## src/rtl/fpu_addsub_seq_if.sv

```systemverilog
// Operand/result handshake bundle for the sequential IEEE 754 adder/subtractor.
// Latency: none (wires only).
// Backpressure: in_ready/out_ready carry flow control in each direction.
interface fpu_addsub_seq_if #(
    parameter int EXP_W = 8,
    parameter int MAN_W = 23
);
    localparam int W = 1 + EXP_W + MAN_W;

    logic         in_valid;
    logic         in_ready;
    logic [W-1:0] a;
    logic [W-1:0] b;
    logic         op_sub;
    logic         out_valid;
    logic         out_ready;
    logic [W-1:0] result;
    logic         flag_nv;
    logic         flag_of;
    logic         flag_nx;
    logic         busy;

    modport slave (
        input  in_valid, a, b, op_sub, out_ready,
        output in_ready, out_valid, result, flag_nv, flag_of, flag_nx, busy
    );

    modport master (
        output in_valid, a, b, op_sub, out_ready,
        input  in_ready, out_valid, result, flag_nv, flag_of, flag_nx, busy
    );
endinterface

```

## src/rtl/fpu_addsub_seq.sv

```systemverilog
// Multi-cycle IEEE 754 add/sub with RNE rounding, subnormals and nv/of/nx flags.
// Latency: 5+L rising edges from accept for finite operands (L = left-normalise shifts), 2 for specials.
// Backpressure: one operation in flight; in_ready only in IDLE, result held until out_ready.
module fpu_addsub_seq #(
    parameter int EXP_W = 8,
    parameter int MAN_W = 23
) (
    input  logic             clk,
    input  logic             rst,
    fpu_addsub_seq_if.slave  bus
);
    localparam int W  = 1 + EXP_W + MAN_W;
    localparam int FW = MAN_W + 3;      // aligned Y: hidden+fraction, G, R
    localparam int AW = MAN_W + 5;      // accumulator: carry, hidden+fraction, G, R, S
    localparam int WW = 2 * MAN_W + 4;  // alignment shifter: Y mantissa plus room for every dropped bit
    localparam logic [EXP_W-1:0] EXP_ONES = {EXP_W{1'b1}};
    localparam logic [EXP_W-1:0] SH_MAX   = EXP_W'(MAN_W + 3);
    localparam logic [EXP_W:0]   EXP_INF  = {1'b0, EXP_ONES};
    localparam logic [EXP_W:0]   E_ONE    = {{EXP_W{1'b0}}, 1'b1};
    localparam logic [W-1:0]     QNAN     = {1'b0, EXP_ONES, 1'b1, {(MAN_W-1){1'b0}}};

    typedef enum logic [2:0] {S_IDLE, S_ALIGN, S_ADD, S_NORM, S_ROUND, S_DONE} state_t;

    state_t         state;
    logic [W-1:0]   opa, opb;
    logic           sx, sy;
    logic [EXP_W:0] ex;
    logic [MAN_W:0] xm_r;
    logic [FW-1:0]  yal;
    logic           ys;
    logic [AW-1:0]  acc;
    logic           in_ready_r, out_valid_r, busy_r, nv_r, of_r, nx_r;
    logic [W-1:0]   result_r;

    logic [EXP_W-1:0] ea, eb, xe, ye, xeff, yeff, diff, dsh;
    logic [MAN_W-1:0] fa, fb;
    logic [MAN_W:0]   xm, ym;
    logic [WW-1:0]    ywide;
    logic [W-1:0]     xop, yop;
    logic             a_nan, b_nan, a_snan, b_snan, a_inf, b_inf, a_zero, b_zero, a_big;

    // Classify the captured operands, order them by magnitude and align Y under X
    always_comb begin
        ea     = opa[W-2 -: EXP_W];
        eb     = opb[W-2 -: EXP_W];
        fa     = opa[MAN_W-1:0];
        fb     = opb[MAN_W-1:0];
        a_nan  = (ea == EXP_ONES) && (fa != '0);
        b_nan  = (eb == EXP_ONES) && (fb != '0);
        a_snan = a_nan && !fa[MAN_W-1];
        b_snan = b_nan && !fb[MAN_W-1];
        a_inf  = (ea == EXP_ONES) && (fa == '0);
        b_inf  = (eb == EXP_ONES) && (fb == '0);
        a_zero = (ea == '0) && (fa == '0);
        b_zero = (eb == '0) && (fb == '0);
        a_big  = opa[W-2:0] >= opb[W-2:0];
        xop    = a_big ? opa : opb;
        yop    = a_big ? opb : opa;
        xe     = xop[W-2 -: EXP_W];
        ye     = yop[W-2 -: EXP_W];
        // a zero exponent field is a subnormal: exponent 1 with no hidden bit
        xeff   = (xe == '0) ? EXP_W'(1) : xe;
        yeff   = (ye == '0) ? EXP_W'(1) : ye;
        xm     = {xe != '0, xop[MAN_W-1:0]};
        ym     = {ye != '0, yop[MAN_W-1:0]};
        diff   = xeff - yeff;
        dsh    = (diff > SH_MAX) ? SH_MAX : diff;
        ywide  = {ym, {(MAN_W+3){1'b0}}} >> dsh;
    end

    logic [AW-1:0]    xv, yv, sum;
    logic [MAN_W:0]   rmant;
    logic [MAN_W+1:0] mr;
    logic [EXP_W:0]   er;
    logic             rg, rr, rs, rinc, rhid;

    // Magnitude add/subtract of the aligned operands and the round-to-nearest-even increment
    always_comb begin
        xv    = {1'b0, xm_r, 3'b000};
        yv    = {1'b0, yal, ys};
        sum   = (sx ^ sy) ? (xv - yv) : (xv + yv);
        rmant = acc[AW-2:3];
        rg    = acc[2];
        rr    = acc[1];
        rs    = acc[0];
        rinc  = rg & (rr | rs | rmant[0]);
        mr    = {1'b0, rmant} + {{(MAN_W+1){1'b0}}, rinc};
        er    = ex + {{EXP_W{1'b0}}, mr[MAN_W+1]};
        rhid  = mr[MAN_W+1] | mr[MAN_W];
    end

    // Control FSM and datapath registers; all outputs come straight from flops
    always_ff @(posedge clk) begin
        if (rst) begin
            state       <= S_IDLE;
            in_ready_r  <= 1'b1;
            out_valid_r <= 1'b0;
            busy_r      <= 1'b0;
            result_r    <= '0;
            nv_r        <= 1'b0;
            of_r        <= 1'b0;
            nx_r        <= 1'b0;
        end else begin
            case (state)
                S_IDLE: begin
                    if (bus.in_valid && in_ready_r) begin
                        opa        <= bus.a;
                        opb        <= {bus.b[W-1] ^ bus.op_sub, bus.b[W-2:0]};
                        result_r   <= '0;
                        nv_r       <= 1'b0;
                        of_r       <= 1'b0;
                        nx_r       <= 1'b0;
                        in_ready_r <= 1'b0;
                        busy_r     <= 1'b1;
                        state      <= S_ALIGN;
                    end
                end
                S_ALIGN: begin
                    if (a_nan || b_nan) begin
                        result_r    <= QNAN;
                        nv_r        <= a_snan | b_snan;
                        out_valid_r <= 1'b1;
                        state       <= S_DONE;
                    end else if (a_inf && b_inf && (opa[W-1] != opb[W-1])) begin
                        result_r    <= QNAN;
                        nv_r        <= 1'b1;
                        out_valid_r <= 1'b1;
                        state       <= S_DONE;
                    end else if (a_inf || b_inf) begin
                        result_r    <= a_inf ? opa : opb;
                        out_valid_r <= 1'b1;
                        state       <= S_DONE;
                    end else if (a_zero != b_zero) begin
                        result_r    <= a_zero ? opb : opa;
                        out_valid_r <= 1'b1;
                        state       <= S_DONE;
                    end else begin
                        sx    <= xop[W-1];
                        sy    <= yop[W-1];
                        ex    <= {1'b0, xeff};
                        xm_r  <= xm;
                        yal   <= ywide[WW-1 -: FW];
                        ys    <= |ywide[WW-FW-1:0];
                        state <= S_ADD;
                    end
                end
                S_ADD: begin
                    if (sum == '0) begin
                        // exact cancellation is +0 unless both inputs were -0
                        result_r    <= {sx & sy, {(W-1){1'b0}}};
                        out_valid_r <= 1'b1;
                        state       <= S_DONE;
                    end else begin
                        acc   <= sum;
                        state <= S_NORM;
                    end
                end
                S_NORM: begin
                    if (acc[AW-1]) begin
                        acc   <= {1'b0, acc[AW-1:2], acc[1] | acc[0]};
                        ex    <= ex + E_ONE;
                        state <= S_ROUND;
                    end else if (!acc[AW-2] && (ex > E_ONE)) begin
                        acc <= acc << 1;
                        ex  <= ex - E_ONE;
                    end else begin
                        state <= S_ROUND;
                    end
                end
                S_ROUND: begin
                    nx_r <= rg | rr | rs;
                    if (er >= EXP_INF) begin
                        result_r <= {sx, EXP_ONES, {MAN_W{1'b0}}};
                        of_r     <= 1'b1;
                        nx_r     <= 1'b1;
                    end else begin
                        // a subnormal whose rounding sets the hidden bit becomes the smallest normal
                        result_r <= {sx, (rhid ? er[EXP_W-1:0] : {EXP_W{1'b0}}), mr[MAN_W-1:0]};
                    end
                    out_valid_r <= 1'b1;
                    state       <= S_DONE;
                end
                S_DONE: begin
                    if (bus.out_ready) begin
                        out_valid_r <= 1'b0;
                        in_ready_r  <= 1'b1;
                        busy_r      <= 1'b0;
                        state       <= S_IDLE;
                    end
                end
                default: state <= S_IDLE;
            endcase
        end
    end

    assign bus.in_ready  = in_ready_r;
    assign bus.out_valid = out_valid_r;
    assign bus.busy      = busy_r;
    assign bus.result    = result_r;
    assign bus.flag_nv   = nv_r;
    assign bus.flag_of   = of_r;
    assign bus.flag_nx   = nx_r;
endmodule
```

## src/flat_wrapper.sv

```systemverilog
// flat-port wrapper written by rule: the top's interface ports become plain ports
module fpu_addsub_seq_flat 
#(
    parameter int EXP_W = 8,
    parameter int MAN_W = 23
)
  (clk, rst, bus_in_valid, bus_a, bus_b, bus_op_sub, bus_out_ready, bus_in_ready, bus_out_valid, bus_result, bus_flag_nv, bus_flag_of, bus_flag_nx, bus_busy);
  fpu_addsub_seq_if #(.EXP_W(EXP_W), .MAN_W(MAN_W)) bus_i ();
  input  logic clk;
  input  logic rst;
  input wire logic [$bits(bus_i.in_valid)-1:0] bus_in_valid;
  input wire logic [$bits(bus_i.a)-1:0] bus_a;
  input wire logic [$bits(bus_i.b)-1:0] bus_b;
  input wire logic [$bits(bus_i.op_sub)-1:0] bus_op_sub;
  input wire logic [$bits(bus_i.out_ready)-1:0] bus_out_ready;
  output wire logic [$bits(bus_i.in_ready)-1:0] bus_in_ready;
  output wire logic [$bits(bus_i.out_valid)-1:0] bus_out_valid;
  output wire logic [$bits(bus_i.result)-1:0] bus_result;
  output wire logic [$bits(bus_i.flag_nv)-1:0] bus_flag_nv;
  output wire logic [$bits(bus_i.flag_of)-1:0] bus_flag_of;
  output wire logic [$bits(bus_i.flag_nx)-1:0] bus_flag_nx;
  output wire logic [$bits(bus_i.busy)-1:0] bus_busy;
  assign bus_i.in_valid = bus_in_valid;
  assign bus_i.a = bus_a;
  assign bus_i.b = bus_b;
  assign bus_i.op_sub = bus_op_sub;
  assign bus_i.out_ready = bus_out_ready;
  assign bus_in_ready = bus_i.in_ready;
  assign bus_out_valid = bus_i.out_valid;
  assign bus_result = bus_i.result;
  assign bus_flag_nv = bus_i.flag_nv;
  assign bus_flag_of = bus_i.flag_of;
  assign bus_flag_nx = bus_i.flag_nx;
  assign bus_busy = bus_i.busy;
  fpu_addsub_seq #(.EXP_W(EXP_W), .MAN_W(MAN_W)) u_core (.clk(clk), .rst(rst), .bus(bus_i));
endmodule
```

## config.mk

```make
export PLATFORM = asap7
export DESIGN_NAME = fpu_addsub_seq_flat
export DESIGN_NICKNAME = d
export VERILOG_FILES = /design/src/rtl/fpu_addsub_seq_if.sv /design/src/rtl/fpu_addsub_seq.sv /design/src/flat_wrapper.sv
export SDC_FILE = /design/constraint.sdc
export NUM_CORES = 1
export LEC_CHECK = 0
export BUFFER_PORTS_ARGS = -buffer_cell BUFx4_ASAP7_75t_R
export CAP_MARGIN = 20
export CORE_MARGIN = 1
export CORE_UTILIZATION = 45
export CORNER = WC
export DETAILED_ROUTE_END_ITERATION = 8
export GPL_ROUTABILITY_DRIVEN = 0
export GPL_TIMING_DRIVEN = 0
export HOLD_SLACK_MARGIN = 8.0
export PLACE_DENSITY = 0.65
export SKIP_LAST_GASP = 1
export SLEW_MARGIN = 20
export SYNTH_ARGS = -nofsm -noshare
export SYNTH_HDL_FRONTEND = slang
export SYNTH_SLANG_ARGS = --single-unit
export TNS_END_PERCENT = 50
```

## constraint.sdc

```tcl
# times in ps, capacitances in fF
create_clock -name clk -period 1420 [get_ports clk]
set_input_delay 71 -clock clk [delete_from_list [all_inputs] [get_ports clk]]
set_output_delay 71 -clock clk [all_outputs]
set_load 2 [all_outputs]
```

==> impl_metrics.yaml, run 1 <==
global_route:
  grt_pass1_wl_mm: 10.15
  grt_pass1_vias: 18020
  grt-ovfl-total: 0
  grt_usage: 0.1274
  grt_max_degree: 17
routing:
  drt_iter0_markers: 550
  drtPass1Iterations: 4
  drc: 0
  routed_wl_mm: 6.877
  vias: 20770
  wl_per_cell_um: 2.766
  via_per_inst: 8.354
  postRouteAntennaNets: 0
clocking:
  cts-htree-levels: 4
  clock-sinks: 195
  numCtsBuffers: 17
  clk_latency_ps: 126
  clock-root-buffer: "BUFx8"
  cts_tree: "built"
  clkTransAtPathRegs_ps: 23
  clockBufferDepth: 2
  cts_resized: 0
floorplan:
  fp.coreArea_sq_um: 530.4
  dieArea_sq_um: 634.2
  die_h_um: 25.18
  start_util: 0.4560
  fp-row-count: 85
  chipWidth_um: 25.18
  pin_count: 107
final_layout:
  area_delta_synth_final_pct: 11.96
  fin_nets: 2374
  n_antenna_cell: 0
  drive_above_1_share: 0.4301
  n_fill_cell: 2848
  stdcell_area_sq_um: 270.8
setup_path:
  r2r_end: "u_core.bus.result[10]"
  ff2ff_setup_slack_ps: 40
  path_class: "reg2reg"
  crit_fanout: 10
  critPathArrivalTime_ps: 1479
  r2r-start: "u_core.acc[3]"
  max_stage_delay_ps: 110
  path_cells: "OR4x1 > OR3x1 > OR3x1 > OR4x1 > OR3x1 > OR3x1 > OR4x1 > OR3x1 > OR3x1 > OR3x1 > BUFx3 > OR3x1 > OR3x1 > OR4x1 > INVx1 > AO21x1 > BUFx3 > AND4x2 > BUFx2 > AO32x1 > OA211x2 > BUFx3"
  crit_required_ps: 1519
  cp-endpoint: "u_core.bus.result[10]"
  worstRegToRegCells: 22
  cpMostUsedCell: "OR3x1"
  cp_slowest_cell: "DFFHQNx1"
  crit_start: "u_core.acc[3]"
  end_kind: "flop"
  critPathLaunchType: "flop"
timing:
  post-route-period-util: 0.9721
  fin_setup_tns_ps: 0
  finalMaxSlewViolations: 0
  finClkSkew_ps: 16.41
  whs_ps: 15.15
  setup_viol: 0
  fmax_mhz: 724.4
  worst_pin_slew_ps: 144.6
  rsz0062_at_grt: "no"
  slew-limit-headroom: 0.5481
  hold_violations: 0
  period_minus_slack_ps: 1380
logic_synthesis:
  synthArstFlopShare: 0
  synth-seq-cells: 195
  synth_top_area_cell: "DFFHQNx1"
  synthCells: 2106
  ys_seq_area_frac: 0.2351
  syn_area_per_cell_sq_um: 0.1148
  synth_area_leaders: "DFFHQNx1, AO21x1, OA211x2, BUFx2, NAND2x1"
  synth_cell_types: 43
  ys.flop_type: "DFFHQNx1"
  synth_area_sq_um: 241.9
  syn_nets: 2177
  ys_warn_count: 1
  synth_top_area_frac: 0.2351
hold_path:
  min_path_type: "in2reg"
outcome:
  status: "completed"
placement:
  place_area_sq_um: 257.5
  numPortBuffers: 105
  hpwl_mm: 5.510
flow_run:
  drv_cap: 0
## critical path: cells and delay by family, from the launching register on
kind | cells | cell delay, ps
AND/OR/NAND/NOR | 14 | 951
buffers and inverters | 5 | 176
AO/OA/AOI/OAI | 3 | 114
flip-flops | 1 | 110
## flip-flops by register name (all words and copies together) (netlist names), 3 cells and up
| name | cells |
|---|---|
| u_core.bus.result | 32 |
| u_core.opa | 32 |
| u_core.opb | 32 |
| u_core.yal | 26 |
| u_core.state | 3 |
| u_core.ex | 9 |
| u_core.xm_r | 24 |
| u_core.acc | 28 |
## logic make-up after synthesis
| logic type | share of synthesized area |
|---|---|
| AO/OA/AOI/OAI | 0.3384 |
| XOR/XNOR | 0.05715 |
| adder cells (fa/ha/maj) | 0.02068 |
| buffers and inverters | 0.09759 |
| flip-flops | 0.2351 |
| AND/OR/NAND/NOR | 0.2511 |
## through the flow
| step | worst slack [ps] | utilization | instances |
|---|---|---|---|
| after floorplan | 148.6 | - | 2106 |
| after global routing | 8.321 | 0.5105 | 2486 |
| after detailed placement | 8.879 | 0.4855 | 2381 |
| after CTS | 4.648 | 0.5094 | 2479 |
| after global placement | 16.77 | 0.4855 | 2381 |
| final | 39.58 | 0.5105 | 2486 |
## final cells by class
class,instances,area [sq um],area share
timing repair buffer,178,16.11,0.05950
multi-input combinational,1513,161.4,0.5960
sequential,195,56.86,0.2100
tap,170,4.957,0.01831
clock buffer,25,6.751,0.02493
buffer,204,15.12,0.05583
inverter,194,8.486,0.03134
clock inverter,7,1.108,0.004092
## cells in the final DEF, fill, tap and decap left out, types with 31 or more instances in the layout
cell / instances
AND2x2: 110
AND3x1: 56
AND4x1: 35
AO21x1: 252
AO32x1: 31
BUFx2: 262
BUFx4: 105
DFFHQNx1: 195
INVx1: 194
MAJx2: 35
NAND2x1: 150
NOR2x1: 119
OA211x2: 143
OA21x2: 85
OAI21x1: 31
OR2x2: 56
OR3x1: 103
XNOR2x2: 69
## Yosys cell counts, drive strengths merged, types with 14 or more instances
cell type  instances
BUF              204
AND4              36
OA211            143
MAJ               35
NOR2             119
AO221             30
INV              194
OA21              85
AOI21             24
AOI211            14
OR2               56
XNOR2             71
AO32              31
NAND2            150
OAI21             31
AND2             110
AO22              26
OA22              19
OR4               23
DFFHQN           195
AO21             252
AND3              56
XOR2              15
OR3              103
## what timing repair did
item	4_1_cts	5_1_grt
setup buffers	0	4
hold buffers	66	3
hold endpoints to repair	66	3
setup endpoints to repair	0	3
## layer usage
| layer | routed length, um | share of wire | vias up | global-route usage |
|---|---|---|---|---|
| M1 | - | - | 7841 | - |
| M2 | 2568 | 0.37 | 11280 | 0.2913 |
| M3 | 3382 | 0.49 | 1493 | 0.2619 |
| M4 | 791 | 0.12 | 144 | 0.03853 |
| M5 | 131 | 0.019 | 6 | 0.02508 |
| M6 | 3 | 0.00044 | 0 | 0 |
| M7 | 0 | 0 | - | 0 |
## worst min path at each step
stage               cells past startpoint  slack (ps)                    to           from
floorplan                               1          74  u_core.bus.out_valid  bus_out_ready
global placement                        1          86         u_core.yal[1]  u_core.yal[1]
detailed placement                      1          86         u_core.yal[1]  u_core.yal[1]
CTS                                     3          12         u_core.opb[1]       bus_b[1]
global route                            3           8         u_core.opb[0]       bus_b[0]
finish                                  3          15        u_core.opa[22]      bus_a[22]
Power of run 1 is not shown: default switching activity piles up to over one toggle a cycle in this logic, so the estimate is an artifact.
==> run 2, diff against run 1 <==
--- a/config.mk
+++ b/config.mk
@@ -7,6 +7,8 @@
 export LEC_CHECK = 0
 export BUFFER_PORTS_ARGS = -buffer_cell BUFx4_ASAP7_75t_R
 export CAP_MARGIN = 20
+export CELL_PAD_IN_SITES_DETAIL_PLACEMENT = 1
+export CELL_PAD_IN_SITES_GLOBAL_PLACEMENT = 1
 export CORE_MARGIN = 1
 export CORE_UTILIZATION = 45
 export CORNER = WC
@@ -14,7 +16,7 @@
 export GPL_ROUTABILITY_DRIVEN = 0
 export GPL_TIMING_DRIVEN = 0
 export HOLD_SLACK_MARGIN = 8.0
-export PLACE_DENSITY = 0.65
+export PLACE_DENSITY = 0.79
 export SKIP_LAST_GASP = 1
 export SLEW_MARGIN = 20
 export SYNTH_ARGS = -nofsm -noshare
==> run 2 against run 1 <==
Register-to-register slack is essentially flat. Sequential share of layout area shrank 0.086 points. Cell count shrank 0.12%. Highest routed layer unchanged. Setup slack gained 0.29 ps. Largest cell class unchanged.
==> impl_metrics.yaml, run 2 (synthesis gave the netlist of run 1 again) <==
outcome:
  status: "completed"
hold_path:
  min_path_type: "in2reg"
  hp-start: "bus_a[23]"
timing:
  finalMaxSlewViolations: 0
  finClkSkew_ps: 12.65
  hold_violations: 0
  worst_pin_slew_ps: 133.6
  rsz0062_at_grt: "no"
  fin_setup_tns_ps: 0
  slew-limit-headroom: 0.5826
  setup_viol: 0
  fmax_mhz: 724.6
  period_minus_slack_ps: 1380
  post-route-period-util: 0.9719
routing:
  vias: 21170
  via_per_inst: 8.528
  routed_wl_mm: 7.468
  drt_iter0_markers: 472
  drc: 0
  wl_per_cell_um: 3.008
  drtPass1Iterations: 4
  postRouteAntennaNets: 0
clocking:
  cts_tree: "built"
  cts-htree-levels: 4
  numCtsBuffers: 17
  clock-sinks: 195
  clkTransAtPathRegs_ps: 23
  clockBufferDepth: 2
  clock-root-buffer: "BUFx8"
  clk_latency_ps: 125
final_layout:
  area_delta_synth_final_pct: 12.42
  drive_above_1_share: 0.4293
  fin_nets: 2371
  n_antenna_cell: 0
  layout_common_cells: "BUFx2, AO21x1, DFFHQNx1, INVx1, NAND2x1"
  final_common_cell: "BUFx2"
  n_fill_cell: 3825
setup_path:
  cp_slowest_cell: "DFFHQNx1"
  r2r-start: "u_core.acc[5]"
  cpMostUsedCell: "OR3x1"
  path_class: "reg2reg"
  crit_required_ps: 1521
  critPathLaunchType: "flop"
  path_cells: "OR4x1 > OR3x1 > OR3x1 > OR4x1 > OR3x1 > OR3x1 > OR4x1 > OR3x1 > OR3x1 > OR3x1 > BUFx3 > OR3x1 > OR3x1 > OR4x1 > INVx1 > AO21x1 > BUFx3 > AND4x2 > BUFx2 > AO32x1 > OA211x2 > BUFx3"
  crit_start: "u_core.acc[5]"
  critPathArrivalTime_ps: 1481
  max_stage_delay_ps: 104
  crit_fanout: 10
  end_kind: "flop"
floorplan:
  fp.coreArea_sq_um: 530.4
  pin_count: 107
  start_util: 0.4560
  die_h_um: 25.18
  chipWidth_um: 25.18
  dieArea_sq_um: 634.2
  fp-row-count: 85
flow_run:
  drv_cap: 0
global_route:
  grt-ovfl-total: 0
  grt_pass1_vias: 19070
  grt_usage: 0.1393
  grt_max_degree: 21
  grt_pass1_wl_mm: 11.04
placement:
  numPortBuffers: 105
  hpwl_mm: 5.802
[run 2: cell types whose count changed in the layout (fill, tap and decap cells not counted), moves of 2 or more]
cell          delta
BUFx2            -5
BUFx4f           -3
CKINVDCx6p67     +2
CKINVDCx8        +5
INVx3            -3
INVx5            +2
[run 2: cell type report]
| cell class | count | area, sq um | area share |
|---|---|---|---|
| Multi-Input combinational cell | 1513 | 161.4 | 0.5936 |
| Tap cell | 170 | 4.957 | 0.01823 |
| Inverter | 194 | 8.486 | 0.03121 |
| Buffer | 204 | 15.12 | 0.05561 |
| Timing Repair Buffer | 175 | 15.82 | 0.05818 |
| Sequential cell | 195 | 56.86 | 0.2091 |
| Clock inverter | 14 | 3.514 | 0.01292 |
| Clock buffer | 18 | 5.745 | 0.02113 |
[run 2: critical path: cells and delay by family, from the launching register on]
family	cells	cell delay, ps
simple gates	14	956
buf+inv	5	178
compound gates	3	114
flops	1	104
[run 2: what timing repair did]
item / 4_1_cts / 5_1_grt
hold endpoints to repair: 66 / 0
hold buffers: 66 / 0
setup buffers: 2 / 2
gates resized for setup: 0 / 0
pin swaps: 1 / 0
endpoints found under the setup margin: 1 / 3
[run 2: metal layers]
metal | vias up | global-route usage | wire, um
M7 | - | 0 | 0
M5 | 6 | 0.02590 | 159
M6 | 0 | 0 | 2
M4 | 130 | 0.04022 | 712
M3 | 1282 | 0.2941 | 3766
M1 | 7834 | - | -
M2 | 11920 | 0.3126 | 2827
[run 2: metrics by stage]
stage	util	instance area, sq um	std cells	hold slack (ps)	worst slack (ps)
final	0.5126	271.9	2483	16.69	39.88
after floorplan	-	241.9	2106	73.66	148.6
after global placement	0.4855	257.5	2381	85.54	16.40
after detailed placement	0.4855	257.5	2381	85.32	3.571
after CTS	0.5123	271.8	2481	11.55	41.71
after global routing	0.5126	271.9	2483	8.966	7.751
[run 2: path summary, 6_finish.rpt]
path	end	slack, ps	cells past startpoint
setup / recovery	u_core.bus.result[10]	40	22
hold / removal	u_core.opa[23]	17	3
setup reg to reg	u_core.bus.result[10]	40	22
hold reg to reg	u_core.bus.result[28]	85	1
Power of run 2 is left out for the same reason.
==> run 3, diff against run 2 <==
--- a/config.mk
+++ b/config.mk
@@ -12,11 +12,13 @@
 export CORE_MARGIN = 1
 export CORE_UTILIZATION = 45
 export CORNER = WC
+export CTS_BUF_LIST = BUFx4_ASAP7_75t_R BUFx8_ASAP7_75t_R
 export DETAILED_ROUTE_END_ITERATION = 8
 export GPL_ROUTABILITY_DRIVEN = 0
 export GPL_TIMING_DRIVEN = 0
 export HOLD_SLACK_MARGIN = 8.0
 export PLACE_DENSITY = 0.79
+export SETUP_SLACK_MARGIN = 50.0
 export SKIP_LAST_GASP = 1
 export SLEW_MARGIN = 20
 export SYNTH_ARGS = -nofsm -noshare
==> run 3 against run 2 <==
Register-to-register slack better by 40 ps. Sequential cell count unchanged. Core utilization down 0.28 points. Sequential share of layout area up 0.12 points. Clock skew down 2.8 ps. Final area down 0.54%. Cell count up 0.56%. Worst hold slack better by 5.1 ps. Clock-buffer cell count down 1. Critical endpoint is now u_core.bus.result[1].
==> impl_metrics.yaml, run 3 (synthesis gave the netlist of run 1 again) <==
setup_path:
  cp_slowest_cell: "DFFHQNx1"
  path_class: "reg2reg"
  critPathArrivalTime_ps: 1426
  worst-path-buf-inv: 5
  crit_required_ps: 1505
  cp_top_family: "simple AND/OR/NAND/NOR gates"
  path_cells: "OR4x1 > OR3x1 > OR3x1 > OR4x1 > OR3x1 > OR3x1 > OR4x1 > OR3x1 > OR3x1 > OR3x1 > BUFx3 > OR3x1 > OR3x1 > OR4x1 > INVx1 > AO21x1 > BUFx3 > AND4x2 > BUFx3 > AO32x1 > OA211x2 > BUFx2"
  end_kind: "flop"
  crit_fanout: 10
  ff2ff_setup_slack_ps: 79
  max_stage_delay_ps: 101
  critPathLaunchType: "flop"
  cpMostUsedCell: "OR3x1"
global_route:
  grt_max_degree: 21
  grt-ovfl-total: 0
  grt_usage: 0.1394
  grt_pass1_vias: 18910
  grt_pass1_wl_mm: 11.04
floorplan:
  die_h_um: 25.18
  fp-row-count: 85
  dieArea_sq_um: 634.2
  chipWidth_um: 25.18
  start_util: 0.4560
  fp.coreArea_sq_um: 530.4
  pin_count: 107
clocking:
  clock-root-buffer: "BUFx8"
  cts_tree: "built"
  clk_latency_ps: 107
  numCtsBuffers: 17
  cts-htree-levels: 4
  clkTransAtPathRegs_ps: 32
  clockBufferDepth: 2
  clock-sinks: 195
routing:
  via_per_inst: 8.490
  routed_wl_mm: 7.485
  wl_m3_mm: 3.792
  drt_iter0_markers: 485
  postRouteAntennaNets: 0
  wl_m4_um: 787
  drtPass1Iterations: 4
  drc: 0
  wl_per_cell_um: 2.998
  m2Wirelength_mm: 2.759
  vias: 21200
timing:
  rsz0062_at_grt: "no"
  finClkSkew_ps: 9.882
  finalMaxSlewViolations: 0
  fin_setup_tns_ps: 0
  fmax_mhz: 746.0
  setup_viol: 0
  worst_pin_slew_ps: 126.7
  hold_violations: 0
  post-route-period-util: 0.9440
  slew-limit-headroom: 0.6041
  period_minus_slack_ps: 1341
final_layout:
  fin_nets: 2385
  drive_above_1_share: 0.4336
  layout_common_cells: "BUFx2, AO21x1, INVx1, DFFHQNx1, NAND2x1"
  final_common_cell: "BUFx2"
  n_fill_cell: 3833
  area_delta_synth_final_pct: 11.81
  n_antenna_cell: 0
flow_run:
  drv_cap: 0
placement:
  hpwl_mm: 5.802
  numPortBuffers: 105
outcome:
  status: "completed"
hold_path:
  min_path_type: "in2reg"
## run 3: changes by cell type in the layout (fill, tap and decap cells not counted), sizes merged
| cell | previous run | this run |
|---|---|---|
| BUF | 397 | 410 |
| INV | 199 | 200 |
## run 3: worst paths after layout
kind | start | endpoint | depth (start not counted)
worst min-delay path | bus_out_ready | u_core.bus.out_valid | 3
worst max register to register | u_core.acc[5] | u_core.bus.result[1] | 22
worst max-delay path | u_core.acc[5] | u_core.bus.result[1] | 22
worst min register to register | u_core.bus.result[28] | u_core.bus.result[28] | 1
## run 3: repair_timing
item | CTS | global route
setup buffers | 4 | 16
gates resized for setup | 0 | 4
hold buffers | 64 | 0
pin swaps | 1 | 3
endpoints found under the hold margin | 64 | 0
endpoints found under the setup margin | 10 | 20
## run 3: cell type report
| type | instances | area (sq um) | share of cell area |
|---|---|---|---|
| clock inverter | 15 | 3.601 | 0.01332 |
| tap | 170 | 4.957 | 0.01833 |
| buffer | 204 | 15.16 | 0.05607 |
| inverter | 194 | 8.486 | 0.03138 |
| timing repair buffer | 189 | 16.91 | 0.06254 |
| clock buffer | 17 | 2.974 | 0.01100 |
| sequential | 195 | 56.88 | 0.2103 |
| multi-input combinational | 1513 | 161.5 | 0.5970 |
## run 3: per-stage QoR
step / cells / cell area, sq um / util / hold slack, ps / setup WS, ps
3_5_place_dp: 2381 / 257.5 / 0.4855 / 85.32 / 3.571
6_report: 2497 / 270.4 / 0.5098 / 21.79 / 79.47
2_1_floorplan: 2106 / 241.9 / - / 73.66 / 148.6
3_3_place_gp: 2381 / 257.5 / 0.4855 / 85.54 / 16.40
4_1_cts: 2481 / 269.1 / 0.5073 / 16.67 / 50.17
5_1_grt: 2497 / 270.4 / 0.5098 / 13.58 / 51.57
## run 3: worst reg2reg max path, stage delays in order, from the launching register on
cell      delay, ps
DFFHQNx1        101
OR4x1            82
OR3x1            65
OR3x1            62
OR4x1            78
OR3x1            65
OR3x1            66
OR4x1            69
OR3x1            64
OR3x1            66
OR3x1            52
BUFx3            43
OR3x1            62
OR3x1            66
OR4x1            63
INVx1            15
AO21x1           23
BUFx3            40
AND4x2           75
BUFx3            48
AO32x1           49
OA211x2          43
BUFx2            26
## run 3: per-layer routing
layer	vias to the layer above	part of all wire	track usage
M7	-	0	0
M6	0	0	0
M5	2	0.019	0.02426
M4	128	0.11	0.04204
M3	1337	0.51	0.2953
M2	11870	0.37	0.3114
M1	7862	-	-
Power of run 3 is left out for the same reason.
